$ cat src/rtl/restoring_div_32_if.sv
// Start/busy/done handshake and operand/result bus for the sequential divider.
interface restoring_div_32_if;
  localparam int unsigned WIDTH = 32;

  logic             start;
  logic [WIDTH-1:0] dividend;
  logic [WIDTH-1:0] divisor;
  logic             busy;
  logic             done;
  logic [WIDTH-1:0] q;
  logic [WIDTH-1:0] r;
  logic             dbz;

  modport master (output start, dividend, divisor, input busy, done, q, r, dbz);
  modport slave  (input start, dividend, divisor, output busy, done, q, r, dbz);
endinterface

$ cat src/rtl/restoring_div_32.sv
// Sequential 32-bit unsigned restoring divider, one quotient bit per clock.
// Optional macro RESTORING_DIV_ZERO_CHECK_EN: divisor==0 short-circuits to DONE with dbz=1.

module full_sub_32 (
  input  logic [31:0] x,
  input  logic [31:0] y,
  input  logic        bin,
  output logic [31:0] d,
  output logic        bout
);
  // Borrow out is the sign of the 33-bit difference.
  assign {bout, d} = {1'b0, x} - {1'b0, y} - 33'(bin);
endmodule

module restoring_div_32 (
  input  logic               clk,
  input  logic               rst_n,
  restoring_div_32_if.slave  bus
);
  localparam int unsigned WIDTH = 32;
  localparam int unsigned CNT_W = 6;

  typedef enum logic [1:0] {IDLE, RUN, DONE} state_t;

  state_t           state_q, state_d;
  logic [WIDTH-1:0] p_q, p_d, dq_q, dq_d, dv_q, dv_d, qa_q, qa_d;
  logic [WIDTH-1:0] q_q, q_d, r_q, r_d;
  logic [CNT_W-1:0] cnt_q, cnt_d;
  logic             busy_q, busy_d, done_q, done_d, dbz_q, dbz_d;

  logic             msb, sub_bout, qbit;
  logic [WIDTH-1:0] p_sh, sub_d, p_nx, qa_nx;

  // Trial subtraction on the shifted partial remainder; msb carries bit 32.
  assign {msb, p_sh} = {p_q, dq_q[WIDTH-1]};

  full_sub_32 u_sub (
    .x    (p_sh),
    .y    (dv_q),
    .bin  (1'b0),
    .d    (sub_d),
    .bout (sub_bout)
  );

  assign qbit  = msb | ~sub_bout;
  assign p_nx  = qbit ? sub_d : p_sh;
  assign qa_nx = {qa_q[WIDTH-2:0], qbit};

  always_comb begin
    state_d = state_q;
    p_d     = p_q;
    dq_d    = dq_q;
    dv_d    = dv_q;
    qa_d    = qa_q;
    q_d     = q_q;
    r_d     = r_q;
    cnt_d   = cnt_q;
    busy_d  = busy_q;
    done_d  = 1'b0;
    dbz_d   = dbz_q;
    case (state_q)
      IDLE: begin
        if (bus.start) begin
          dq_d  = bus.dividend;
          dv_d  = bus.divisor;
          p_d   = '0;
          qa_d  = '0;
          cnt_d = CNT_W'(WIDTH);
`ifdef RESTORING_DIV_ZERO_CHECK_EN
          if (bus.divisor == '0) begin
            state_d = DONE;
            cnt_d   = '0;
            q_d     = '1;
            r_d     = bus.dividend;
            dbz_d   = 1'b1;
          end else begin
            state_d = RUN;
            busy_d  = 1'b1;
          end
`else
          state_d = RUN;
          busy_d  = 1'b1;
`endif
        end
      end
      RUN: begin
        p_d   = p_nx;
        dq_d  = {dq_q[WIDTH-2:0], 1'b0};
        qa_d  = qa_nx;
        cnt_d = cnt_q - CNT_W'(1);
        if (cnt_q == CNT_W'(1)) begin
          state_d = DONE;
          busy_d  = 1'b0;
          q_d     = qa_nx;
          r_d     = p_nx;
          dbz_d   = 1'b0;
        end
      end
      DONE: begin
        done_d  = 1'b1;
        state_d = IDLE;
      end
      default: state_d = IDLE;
    endcase
  end

  always_ff @(posedge clk or negedge rst_n) begin
    if (!rst_n) begin
      state_q <= IDLE;
      p_q     <= '0;
      dq_q    <= '0;
      dv_q    <= '0;
      qa_q    <= '0;
      q_q     <= '0;
      r_q     <= '0;
      cnt_q   <= '0;
      busy_q  <= 1'b0;
      done_q  <= 1'b0;
      dbz_q   <= 1'b0;
    end else begin
      state_q <= state_d;
      p_q     <= p_d;
      dq_q    <= dq_d;
      dv_q    <= dv_d;
      qa_q    <= qa_d;
      q_q     <= q_d;
      r_q     <= r_d;
      cnt_q   <= cnt_d;
      busy_q  <= busy_d;
      done_q  <= done_d;
      dbz_q   <= dbz_d;
    end
  end

  assign bus.busy = busy_q;
  assign bus.done = done_q;
  assign bus.q    = q_q;
  assign bus.r    = r_q;
  assign bus.dbz  = dbz_q;
endmodule

$ cat src/flat_wrapper.sv
// flat-port wrapper written by rule: the top's interface ports become plain ports
module restoring_div_32_flat 
  (clk, rst_n, bus_start, bus_dividend, bus_divisor, bus_busy, bus_done, bus_q, bus_r, bus_dbz);
  restoring_div_32_if bus_i ();
  input  logic clk;
  input  logic rst_n;
  input wire logic [$bits(bus_i.start)-1:0] bus_start;
  input wire logic [$bits(bus_i.dividend)-1:0] bus_dividend;
  input wire logic [$bits(bus_i.divisor)-1:0] bus_divisor;
  output wire logic [$bits(bus_i.busy)-1:0] bus_busy;
  output wire logic [$bits(bus_i.done)-1:0] bus_done;
  output wire logic [$bits(bus_i.q)-1:0] bus_q;
  output wire logic [$bits(bus_i.r)-1:0] bus_r;
  output wire logic [$bits(bus_i.dbz)-1:0] bus_dbz;
  assign bus_i.start = bus_start;
  assign bus_i.dividend = bus_dividend;
  assign bus_i.divisor = bus_divisor;
  assign bus_busy = bus_i.busy;
  assign bus_done = bus_i.done;
  assign bus_q = bus_i.q;
  assign bus_r = bus_i.r;
  assign bus_dbz = bus_i.dbz;
  restoring_div_32 u_core (.clk(clk), .rst_n(rst_n), .bus(bus_i));
endmodule
$ cat config.mk
export PLATFORM = asap7
export DESIGN_NAME = restoring_div_32_flat
export DESIGN_NICKNAME = d
export VERILOG_FILES = /design/src/rtl/restoring_div_32_if.sv /design/src/rtl/restoring_div_32.sv /design/src/flat_wrapper.sv
export SDC_FILE = /design/constraint.sdc
export NUM_CORES = 1
export LEC_CHECK = 0
export BUFFER_PORTS_ARGS = -buffer_cell BUFx2_ASAP7_75t_R
export CAP_MARGIN = 20
export CORE_ASPECT_RATIO = 0.9
export CORE_MARGIN = 1
export CORE_UTILIZATION = 54
export CORNER = BC
export CTS_CLUSTER_DIAMETER = 50
export DETAILED_ROUTE_END_ITERATION = 8
export HOLD_SLACK_MARGIN = 12.0
export PLACE_DENSITY = 0.77
export RECOVER_POWER = 50
export SLEW_MARGIN = 20
export SYNTH_ARGS = -nofsm -noshare
export SYNTH_HDL_FRONTEND = slang
export SYNTH_HIERARCHICAL = 1
export SYNTH_MINIMUM_KEEP_SIZE = 0
export SYNTH_SLANG_ARGS = --single-unit
$ cat constraint.sdc
# times in ps, capacitances in fF
create_clock -name clk -period 468 [get_ports clk]
set_clock_uncertainty 10 [all_clocks]
set_input_delay 93.6 -clock clk [delete_from_list [all_inputs] [get_ports clk]]
set_output_delay 93.6 -clock clk [all_outputs]
set_load 0.5 [all_outputs]
$ cat asap7_excerpts/config.mk
# From asap7/config.mk (excerpt)
# The design's config.mk overrides what is set with ?=.
export DONT_USE_CELLS          = *x1p*_ASAP7* *xp*_ASAP7*
export DONT_USE_CELLS          += SDF* ICG*
export IO_PLACER_H             ?= M4
export IO_PLACER_V             ?= M5
export MIN_ROUTING_LAYER       ?= M2
export MIN_CLK_ROUTING_LAYER   ?= M4
export MAX_ROUTING_LAYER       ?= M7
$ cat asap7_excerpts/tech.lef
# From asap7/lef/asap7_tech_1x_201209.lef (excerpt)
LAYER M2
  TYPE ROUTING ;
  DIRECTION HORIZONTAL ;
  WIDTH 0.018 ;
  PITCH 0.045 0.036 ;
END M2
LAYER M3
  TYPE ROUTING ;
  DIRECTION VERTICAL ;
  PITCH 0.036 ;
  WIDTH 0.018 ;
END M3
LAYER M4
  TYPE ROUTING ;
  DIRECTION HORIZONTAL ;
  PITCH 0.048 ;
  WIDTH 0.024 ;
END M4
LAYER M5
  TYPE ROUTING ;
  DIRECTION VERTICAL ;
  PITCH 0.048 ;
  WIDTH 0.024 ;
END M5
LAYER M6
  TYPE ROUTING ;
  DIRECTION HORIZONTAL ;
  PITCH 0.064 ;
  WIDTH 0.032 ;
END M6
LAYER M7
  TYPE ROUTING ;
  DIRECTION VERTICAL ;
  PITCH 0.064 ;
  WIDTH 0.032 ;
  TYPE ROUTING ;
  DIRECTION VERTICAL ;
END M7
# From asap7/lef/asap7sc7p5t_28_R_1x_220121a.lef (excerpt)
SITE asap7sc7p5t
  CLASS CORE ;
  SIZE 0.054 BY 0.270 ;
END asap7sc7p5t
$ cat asap7_excerpts/setRC.tcl
# From asap7/setRC.tcl (excerpt)
# kohm/um and fF/um, for estimates until the routed wires are extracted.
set_layer_rc -layer M2 -resistance 4.62311E-02 -capacitance 1.84542E-01
set_layer_rc -layer M3 -resistance 3.63251E-02 -capacitance 1.53955E-01
set_layer_rc -layer M4 -resistance 2.03083E-02 -capacitance 1.89434E-01
set_layer_rc -layer M5 -resistance 1.93005E-02 -capacitance 1.71593E-01
set_layer_rc -layer M6 -resistance 1.18619E-02 -capacitance 1.76146E-01
set_layer_rc -layer M7 -resistance 1.25311E-02 -capacitance 1.47030E-01
set_wire_rc -signal -resistance 3.23151E-02 -capacitance 1.73323E-01
set_wire_rc -clock -resistance 5.13971E-02 -capacitance 1.44549E-01
$ cat asap7_excerpts/cells.lib
/* Parts of the Liberty data used for synthesis and timing (excerpt, values as in the source). It
   holds, for a selection of cell families, the type with the most total area after synthesis. It
   also covers part of the worst setup path after layout. Delay tables are given for some arcs of
   that path, cut to the rows and columns near its slews and loads. Of an arc's conditions, only
   those that set its delay on the path are kept. Further tables are examples, with their first few
   index points only. All files have the units and conditions of the first. Other cells, attributes
   and tables are omitted. */
/* asap7/lib/NLDM/asap7sc7p5t_AO_RVT_FF_nldm_211120.lib.gz */
library (asap7sc7p5t_AO_RVT_FF_nldm_211120) {
  delay_model : table_lookup;
  capacitive_load_unit (1,ff);
  leakage_power_unit : "1pW";
  time_unit : "1ps";
  voltage_unit : "1V";
  nom_temperature : 0;
  nom_voltage : 0.77;
  operating_conditions (PVT_0P77V_0C) {
    process : 1;
    temperature : 0;
    voltage : 0.77;
  }
  lu_table_template (delay_template_7x7_x1) {
    variable_1 : input_net_transition;
    variable_2 : total_output_net_capacitance;
  }
  power_lut_template (power_template_7x7_x1) {
    variable_1 : input_transition_time;
    variable_2 : total_output_net_capacitance;
  }
  cell (AO21x1_ASAP7_75t_R) {
    area : 0.08748;
    leakage_power () {
      value : 82.0151;
    }
    pin (Y) {
      direction : output;
      function : "(A1 * A2) + (B)";
      internal_power () {
        related_pin : "B";
        when : "(!A1 * !A2)";
        rise_power (power_template_7x7_x1) {
          index_1 ("5, 10");
          index_2 ("0.72, 1.44");
          values ( \
            "0.124563, 0.130423", \
            "0.118582, 0.123404" \
          );
        }
      }
    }
    pin (A1) {
      direction : input;
      capacitance : 0.620008;
    }
    pin (A2) {
      direction : input;
      capacitance : 0.634173;
    }
    pin (B) {
      direction : input;
      capacitance : 0.634463;
    }
  }
  cell (AO221x1_ASAP7_75t_R) {
    area : 0.1458;
    pin (Y) {
      direction : output;
      function : "(A1 * A2) + (B1 * B2) + (C)";
      timing () {
        related_pin : "B1";
        timing_sense : positive_unate;
        timing_type : combinational;
        when : "(A1 * !A2 * B2 * !C)";
        cell_fall (delay_template_7x7_x1) {
          index_1 ("10, 20");
          index_2 ("1.44, 2.88");
          values ( \
            "22.728, 26.9718", \
            "25.516, 29.7602" \
          );
        }
      }
    }
    pin (A1) {
      direction : input;
      capacitance : 0.524398;
    }
    pin (A2) {
      direction : input;
      capacitance : 0.490212;
    }
    pin (B1) {
      direction : input;
      capacitance : 0.570435;
    }
    pin (B2) {
      direction : input;
      capacitance : 0.537586;
    }
    pin (C) {
      direction : input;
      capacitance : 0.534412;
    }
  }
}
/* asap7/lib/NLDM/asap7sc7p5t_INVBUF_RVT_FF_nldm_220122.lib.gz */
library (asap7sc7p5t_INVBUF_RVT_FF_nldm_211120) {
  lu_table_template (delay_template_7x7_x1) {
    variable_1 : input_net_transition;
    variable_2 : total_output_net_capacitance;
  }
  cell (INVx1_ASAP7_75t_R) {
    area : 0.04374;
    pin (Y) {
      direction : output;
      function : "!A";
      timing () {
        related_pin : "A";
        timing_sense : negative_unate;
        timing_type : combinational;
        cell_rise (delay_template_7x7_x1) {
          index_1 ("20, 40");
          index_2 ("2.88, 5.76, 11.52");
          values ( \
            "16.0743, 23.6779, 38.7117", \
            "21.4407, 30.6086, 45.8807" \
          );
        }
      }
    }
    pin (A) {
      direction : input;
      capacitance : 0.683716;
    }
  }
}
/* asap7/lib/NLDM/asap7sc7p5t_OA_RVT_FF_nldm_211120.lib.gz */
library (asap7sc7p5t_OA_RVT_FF_nldm_211120) {
  lu_table_template (delay_template_7x7_x1) {
    variable_1 : input_net_transition;
    variable_2 : total_output_net_capacitance;
  }
  cell (OA211x2_ASAP7_75t_R) {
    area : 0.11664;
    pin (Y) {
      direction : output;
      function : "(A1 * B * C) + (A2 * B * C)";
      timing () {
        related_pin : "C";
        timing_sense : positive_unate;
        timing_type : combinational;
        when : "(A1 * A2 * B)";
        cell_fall (delay_template_7x7_x1) {
          index_1 ("10, 20");
          index_2 ("1.44, 2.88, 5.76");
          values ( \
            "28.6706, 31.5883, 36.2155", \
            "31.9513, 34.8739, 39.486" \
          );
        }
      }
    }
    pin (A1) {
      direction : input;
      capacitance : 0.541166;
    }
    pin (A2) {
      direction : input;
      capacitance : 0.570419;
    }
    pin (B) {
      direction : input;
      capacitance : 0.437017;
    }
    pin (C) {
      direction : input;
      capacitance : 0.447261;
    }
  }
  cell (OA21x2_ASAP7_75t_R) {
    area : 0.10206;
    leakage_power () {
      value : 118.393;
    }
    pin (Y) {
      direction : output;
      function : "(A1 * B) + (A2 * B)";
    }
    pin (A1) {
      direction : input;
      capacitance : 0.618357;
    }
    pin (A2) {
      direction : input;
      capacitance : 0.64849;
    }
    pin (B) {
      direction : input;
      capacitance : 0.636321;
    }
  }
}
/* asap7/lib/NLDM/asap7sc7p5t_SIMPLE_RVT_FF_nldm_211120.lib.gz */
library (asap7sc7p5t_SIMPLE_RVT_FF_nldm_250407) {
  lu_table_template (delay_template_7x7) {
    variable_1 : input_net_transition;
    variable_2 : total_output_net_capacitance;
  }
  cell (NOR2x1_ASAP7_75t_R) {
    area : 0.08748;
    pin (Y) {
      direction : output;
      function : "(!A * !B)";
      timing () {
        related_pin : "B";
        timing_sense : negative_unate;
        timing_type : combinational;
        cell_rise (delay_template_7x7) {
          index_1 ("40, 80, 160");
          index_2 ("0.72, 1.44");
          values ( \
            "11.4874, 15.1058", \
            "14.5919, 19.3293", \
            "18.7822, 24.9336" \
          );
        }
      }
    }
    pin (A) {
      direction : input;
      capacitance : 1.08944;
    }
    pin (B) {
      direction : input;
      capacitance : 1.10419;
    }
  }
  cell (OR3x1_ASAP7_75t_R) {
    area : 0.08748;
    pin (Y) {
      direction : output;
      function : "(A) + (B) + (C)";
      timing () {
        related_pin : "C";
        timing_sense : positive_unate;
        timing_type : combinational;
        cell_fall (delay_template_7x7) {
          index_1 ("5, 10");
          index_2 ("0.72, 1.44, 2.88");
          values ( \
            "19.7481, 22.3152, 26.5745", \
            "20.6325, 23.1986, 27.4568" \
          );
        }
      }
    }
    pin (A) {
      direction : input;
      capacitance : 0.653695;
    }
    pin (B) {
      direction : input;
      capacitance : 0.613187;
    }
    pin (C) {
      direction : input;
      capacitance : 0.646268;
    }
  }
  cell (XNOR2x2_ASAP7_75t_R) {
    area : 0.16038;
    cell_leakage_power : 154.365;
    leakage_power () {
      value : 154.365;
    }
    pin (Y) {
      direction : output;
      function : "(A * B) + (!A * !B)";
      timing () {
        related_pin : "A";
        timing_sense : negative_unate;
        timing_type : combinational;
        when : "!B";
        cell_fall (delay_template_7x7) {
          index_1 ("40, 80");
          index_2 ("2.88, 5.76");
          values ( \
            "34.0404, 38.2794", \
            "38.4857, 42.7374" \
          );
        }
      }
    }
    pin (A) {
      direction : input;
      capacitance : 1.08224;
    }
    pin (B) {
      direction : input;
      capacitance : 1.01434;
    }
  }
}
/* asap7/lib/NLDM/asap7sc7p5t_SEQ_RVT_FF_nldm_220123.lib */
library (asap7sc7p5t_SEQ_RVT_FF_nldm_220123) {
  power_lut_template (passive_power_template_7x1) {
    variable_1 : input_transition_time;
  }
  cell (DFFASRHQNx1_ASAP7_75t_R) {
    area : 0.37908;
    leakage_power () {
      value : 190.671;
    }
    pin (QN) {
      direction : output;
      function : "IQN";
    }
    pin (CLK) {
      direction : input;
      capacitance : 0.503152;
      internal_power () {
        when : "(!D * !RESETN * !SETN * !QN)";
        rise_power (passive_power_template_7x1) {
          index_1 ("5, 10");
          values ( \
            "0.3345, 0.32966" \
          );
        }
      }
    }
    pin (D) {
      direction : input;
      capacitance : 0.623429;
    }
    pin (RESETN) {
      direction : input;
      capacitance : 0.802909;
    }
    pin (SETN) {
      direction : input;
      capacitance : 1.16446;
    }
    ff (IQN,IQNN) {
      clear : "!SETN";
      clocked_on : "CLK";
      next_state : "!D";
      preset : "!RESETN";
    }
  }
}
# Yosys cells after proc, flatten, opt, wreduce, memory -nomap -nowiden
# Cells that the tools add are included.
[classes]
add_sub_neg = 2
eq_ne = 5
mux = 15
bitwise_logic = 2
n_reduce_logical = 7
[op_table]
columns = ["cell", "count"]
rows = [
  ["32-bit case mux with 2 select lines", 2],
  ["32-bit two-way mux", 3],
  ["31-bit case mux with 2 select lines", 1],
  ["32-bit by 32-bit subtractor with 33-bit output", 1],
  ["6-bit case mux with 2 select lines", 1],
  ["2-bit AND reduction", 4],
  ["6-bit by 1-bit equality test with 1-bit output, second input constant", 1],
  ["6-bit two-way mux", 1],
  ["6-bit by 1-bit subtractor with 6-bit output, second input constant", 1],
  ["2-bit two-way mux", 2],
  ["2-bit case mux with 2 select lines", 1],
  ["1-bit two-way mux", 3],
  ["3-bit AND reduction", 1],
  ["2-bit by 1-bit equality test with 1-bit output, second input constant", 1],
  ["2-bit equality test, second input constant", 1],
  ["2-bit logical NOT", 1],
  ["2-bit by 1-bit != test with 1-bit output, second input constant", 1],
  ["2-bit != test, second input constant", 1],
  ["1-bit case mux with 2 select lines", 1],
  ["2-bit nonzero test", 1],
  ["1-bit NOT", 1],
  ["1-bit bitwise OR", 1],
]
[totals]
regBits = 201
inputBits = 67
elab_cells = 41

# Depth between registers and ports, before layout
[depth]
word_depth = 5
depth_mapped = 18
depth_no_buf = 16

# By module
# The synthesis kept the hierarchy.
[by_module_without_submodules]
columns = ["module", "instances", "cells_each", "area_each_um2"]
rows = [
  ["restoring_div_32", 1, 888, 134.428],
  ["full_sub_32", 1, 557, 60.667],
]

# Worst setup path before layout
# No wires, ideal clock.
[synth_timing]
path_kind = "register to register"
start = "register u_core.p_q[13]"
end = "register u_core.p_q[7]"
t_arrival_ps = 354.4
slack_ps = 88.7
stages_incl_launch_ff = 17
n_path_buf = 3
period_less_slack_ps = 379.3
cell_sequence = "DFFASRHQNx1 -> INVx1 -> BUFx2 -> XNOR2x2 -> OA211x2 -> OR3x1 -> AO21x1 -> AO221x1 -> AO21x1 -> AOI21x1 -> AO221x1 -> NAND2x1 -> BUFx3 -> BUFx2 -> NOR2x1 -> AO21x1 -> AO32x1"
[synth_via]
elab_chain_cells = 5
[synth_rtl]
columns = ["item", "line", "rtl"]
rows = [
  ["start: declaration", "restoring_div_32.sv:26", "logic [WIDTH-1:0] p_q, p_d, dq_q, dq_d, dv_q, dv_d, qa_q, qa_d;"],
  ["start signal: assignment", "restoring_div_32.sv:122", "p_q <= p_d;"],
  ["32-bit by 32-bit subtractor with 33-bit output", "restoring_div_32.sv:12", "assign {bout, d} = {1'b0, x} - {1'b0, y} - 33'(bin);"],
  ["named net u_core.sub_bout", "restoring_div_32.sv:31", "logic msb, sub_bout, qbit;"],
  ["1-bit NOT", "restoring_div_32.sv:45", "assign qbit = msb | ~sub_bout;"],
  ["1-bit bitwise OR", "restoring_div_32.sv:45", ""],
  ["32-bit two-way mux", "restoring_div_32.sv:46", "assign p_nx = qbit ? sub_d : p_sh;"],
  ["32-bit case mux with 2 select lines", "restoring_div_32.sv:61", "case (state_q)"],
]
# The timed path passes the listed nets, and every way through them passes these cells.
# A chain may end at the register's enable or synchronous reset.

# Final worst setup path
[layout_timing]
start = "register u_core.p_q[13]"
end = "register u_core.p_q[6]"
# The elaborated chain is that of the path after synthesis.

# Cells and area after synthesis, for the excerpt's cell types
[synth_cell_usage]
columns = ["lib_cell", "count", "total_area_um2"]
rows = [
  ["DFFASRHQNx1", 201, 76.195],
  ["AO21x1", 153, 13.384],
  ["OA21x2", 126, 12.860],
  ["XNOR2x2", 74, 11.868],
  ["INVx1", 227, 9.929],
  ["NOR2x1", 84, 7.348],
  ["OA211x2", 24, 2.799],
  ["OR3x1", 28, 2.449],
  ["AO221x1", 6, 0.875],
  ["other types (35)", 522, 57.387],
  ["total", 1445, 195.095],
]

# Cell delays on the worst setup path of the routed design
# Extracted parasitics: loads include the wires, and delays are computed at the effective capacitance, not at the whole load.
[layout_launch]
path_kind = "register to register"
launch_clock_arrival_ps = 71.9
[layout_arcs]
columns = ["lib_cell", "pins", "edge_in_out", "input_wire_delay_ps", "input_slew_ps", "fanout", "load_cap_fF", "cell_delay_ps"]
rows = [
  ["DFFASRHQNx1", "CLK->QN", "rise->fall", 0.0, 11.7, 2, 1.84, 44.2],
  ["INVx1", "A->Y", "fall->rise", 0.0, 21.6, 10, 7.72, 29.1],
  ["XNOR2x2", "A->Y", "rise->fall", 0.6, 50.6, 6, 4.23, 37.1],
  ["OA211x2", "C->Y", "fall->fall", 0.2, 16.7, 1, 0.68, 29.3],
  ["OR3x1", "C->Y", "fall->fall", 0.0, 9.2, 3, 2.30, 25.5],
  ["AO21x1", "A1->Y", "fall->fall", 0.2, 16.8, 2, 1.83, 20.8],
  ["AO221x1", "B1->Y", "fall->fall", 0.1, 12.9, 2, 1.92, 24.9],
  ["AO21x1", "B->Y", "fall->fall", 0.1, 15.0, 2, 2.92, 23.0],
  ["AOI21x1", "A2->Y", "fall->rise", 0.6, 18.5, 2, 1.88, 13.6],
  ["AO221x1", "B1->Y", "rise->rise", 0.2, 17.6, 1, 2.30, 25.6],
  ["NAND2x2", "B->Y", "rise->fall", 0.2, 19.0, 2, 2.12, 8.6],
  ["BUFx6f", "A->Y", "fall->fall", 0.1, 11.1, 43, 46.04, 26.0],
  ["NOR2x1", "B->Y", "fall->rise", 14.7, 64.5, 1, 0.81, 13.9],
  ["AO21x1", "B->Y", "rise->rise", 0.1, 18.3, 2, 1.66, 16.2],
  ["AO32x1", "A3->Y", "rise->rise", 0.2, 14.2, 1, 0.76, 18.5],
]
[layout_capture]
t_arrival_ps = 445.6
required_time_ps = 515.8
slack_ps = 70.2

==> results.toml <==
[status]
status = "finished, violations left"
failed_checks = "slew limit"

[critical_path]
critPathCaptureType = "register"
cp.arrival_ps = 446
crit_type = "register to register"
path_max_fanout = 43
critical_path.startpoint_type = "register"
cp.required_ps = 516

[grt]
grt_pass1_vias = 12650
grt_usage_pct = 10.6
grt.overflow.total = 0
grt_max_degree = 99
grt_first_pass_wirelength_um = 6280

[placement]
dpl.hpwl_um = 2780
place.gp.congestion = 0.578
port_buffers = 132

[cts]
h-tree-depth = 1
root_buffer = "BUFx4"
cts_sinks = 201
clockBufferDepth = 3
ctsResizeCount = 0
postCtsSetupBuffers = 0
cts.clk_slew.worst_paths_ps = 12
clkLatencyLatePin_ps = 74
tritoncts = "done"
postCtsHoldBufs = 0
cts_buffers = 24

[die]
die_height_um = 20.0
num_rows = 66
boundaryPins = 134
start_util_pct = 54.8
coreArea_um2 = 356
die_area_um2 = 441
die_w_um = 22.0

[sta]
period_minus_slack_ps = 398
setup_viol = 0
min_period_over_period_pct = 85.0
hold_violations = 0
slew_viol_final = 52
rsz0062_at_grt = "false"
relSlewSlack_pct = -18.5
tightest_slew_ps = 379
tns_ps = 0
fmax_mhz = 2510

[yosys]
synth_comb_area_leader = "compound AO/OA/AOI/OAI gates"
async_reset_ff_share_pct = 100
synth_fa_ha_area_share_pct = 0.546
ys.flop_type = "DFFASRHQNx1"
synth_cell_types = 44
syn-cell-area_um2 = 195
synth_seq_cells = 201
synthCells = 1445
synth_area_per_cell_um2 = 0.135
synth-compound-area-share_pct = 25.9
synth_xor_area_share_pct = 8.58
yosysWarnings = 34
synth_seq_area_share_pct = 39.1
synth-simple-area-share_pct = 17.0

[layout]
drive_above_1_share_pct = 31.0
fin_nets = 1801
final_cell_mix = "227 x INVx1, 201 x DFFASRHQNx1, 201 x TIEHIx1, 153 x AO21x1, 146 x BUFx2"
syn2layout_area_growth_pct = 11.8
final_common_cell = "INVx1"
n_fill_cell = 1980
diodes = 0

[worst_hold_path]
holdCritPathClass = "primary input to register"

[drt]
drt.antenna.violating_nets = 0
avgRoutedWirePerCell_um = 2.10
route.m4.wl_um = 387
dr.pass1.iters = 5
wl_m3_um = 1860
drt_iter0_drc = 371
vias = 14018
drc = 0
m2_length_um = 1550
viasPerCell = 7.46
wirelength_um = 3940

[run]
cap_violations = 0
[cells in the mapped netlist (2+ instances only)]
master,number,area share (%)
OR3x1,28,1.3
NAND3x1,4,0.33
OA31x2,3,0.34
AO31x2,2,0.24
AOI21x1,20,1.2
AOI211x1,3,0.27
NOR3x1,8,0.66
BUFx3,4,0.18
XOR2x2,26,2.1
INVx4,2,0.090
FAx1,2,0.21
OAI22x1,32,2.4
XNOR2x2,74,6.1
AND3x1,51,2.3
XNOR2x1,4,0.36
AO211x2,5,0.60
AO221x1,6,0.45
AND5x1,27,1.6
OA211x2,24,1.4
AND4x1,5,0.26
AOI22x1,26,1.9
AND2x2,30,1.3
AO22x1,2,0.13
OA22x2,5,0.37
AO21x1,153,6.9
MAJx2,5,0.34
OR2x2,47,2.1
DFFASRHQNx1,201,39
NAND2x1,67,3.0
BUFx12f,2,0.27
INVx1,227,5.1
OA21x2,126,6.6
OR4x1,5,0.26
OAI21x1,13,0.78
BUFx6f,6,0.45
NOR2x1,84,3.8
BUFx2,74,2.8
AO32x1,36,2.2
[worst max-delay path: stages, from the launching register on]
cell         delay (ps)
DFFASRHQNx1          44
INVx1                29
XNOR2x2              37
OA211x2              29
OR3x1                25
AO21x1               21
AO221x1              25
AO21x1               23
AOI21x1              14
AO221x1              26
NAND2x2               9
BUFx6f               26
NOR2x1               14
AO21x1               16
AO32x1               18
[layout make-up]
cell class                 instances  area [um^2]  share of cell area [%]
sequential                       201         76.2                    34.9
tie                              203         8.88                    4.07
clock inverter                     1       0.0729                  0.0334
tap                              132         3.85                    1.76
multi-input combinational        926          102                    46.5
timing repair buffer             147         10.9                    5.00
inverter                         229         10.1                    4.63
clock buffer                      39         6.58                    3.01
[per-layer routing]
layer  track usage [%]  share of wire [%]
M2                27.2                 39
M3                20.4                 47
M4                2.03                9.8
M5                2.47                3.6
M7                   0                  0
M6                   0                  0
[registers in the layout, indices dropped and copies added, names as in the netlist]
| signal | cells |
|---|---|
| u_core/bus.done | 1 |
| u_core/bus.busy | 1 |
| u_core/dq_q | 32 |
| u_core/bus.q | 32 |
| u_core/cnt_q | 6 |
| u_core/qa_q | 31 |
| u_core/bus.r | 32 |
| u_core/p_q | 32 |
| u_core/dv_q | 32 |
| u_core/state_q | 2 |
[worst paths after layout]
kind | start | to | slack (ps) | cells after the start
worst max-delay path | u_core/p_q[13] | u_core/p_q[6] | 70 | 14
worst min-delay path | bus_divisor[24] | u_core/dv_q[24] | 22 | 2
worst max register to register | u_core/p_q[13] | u_core/p_q[6] | 70 | 14
worst min register to register | u_core/dq_q[20] | u_core/dq_q[20] | 28 | 1
max in group asynchronous | rst_n | u_core/cnt_q[2] | 216 | 2
min in group asynchronous | rst_n | u_core/bus.r[12] | 46 | 1
[logic make-up after synthesis]
group                      count (synthesis)
other                                      2
adders and majority gates                  7
buffers and inverters                    316
and+or+nand+nor                          357
AOI/OAI and AO/OA                        458
DFF                                      201
xor gates and xnor gates                 104
[through the flow]
stage | worst slack, ps | util (%) | std cells | cell area (um^2) | hold slack, ps
floorplan | 88.7 | - | 1646 | 204 | 26.5
global placement | 84.8 | 59.5 | 1838 | 212 | 27.2
detailed placement | 81.5 | 59.5 | 1838 | 212 | 27.9
CTS | 73.9 | 61.4 | 1878 | 219 | 19.1
global route | 60.1 | 61.3 | 1878 | 218 | 17.1
finish | 70.2 | 61.3 | 1878 | 218 | 22.3
Power is left out: the tool's default activity adds up to more than one toggle a clock period on the data nets, which glitch-free logic cannot reach.
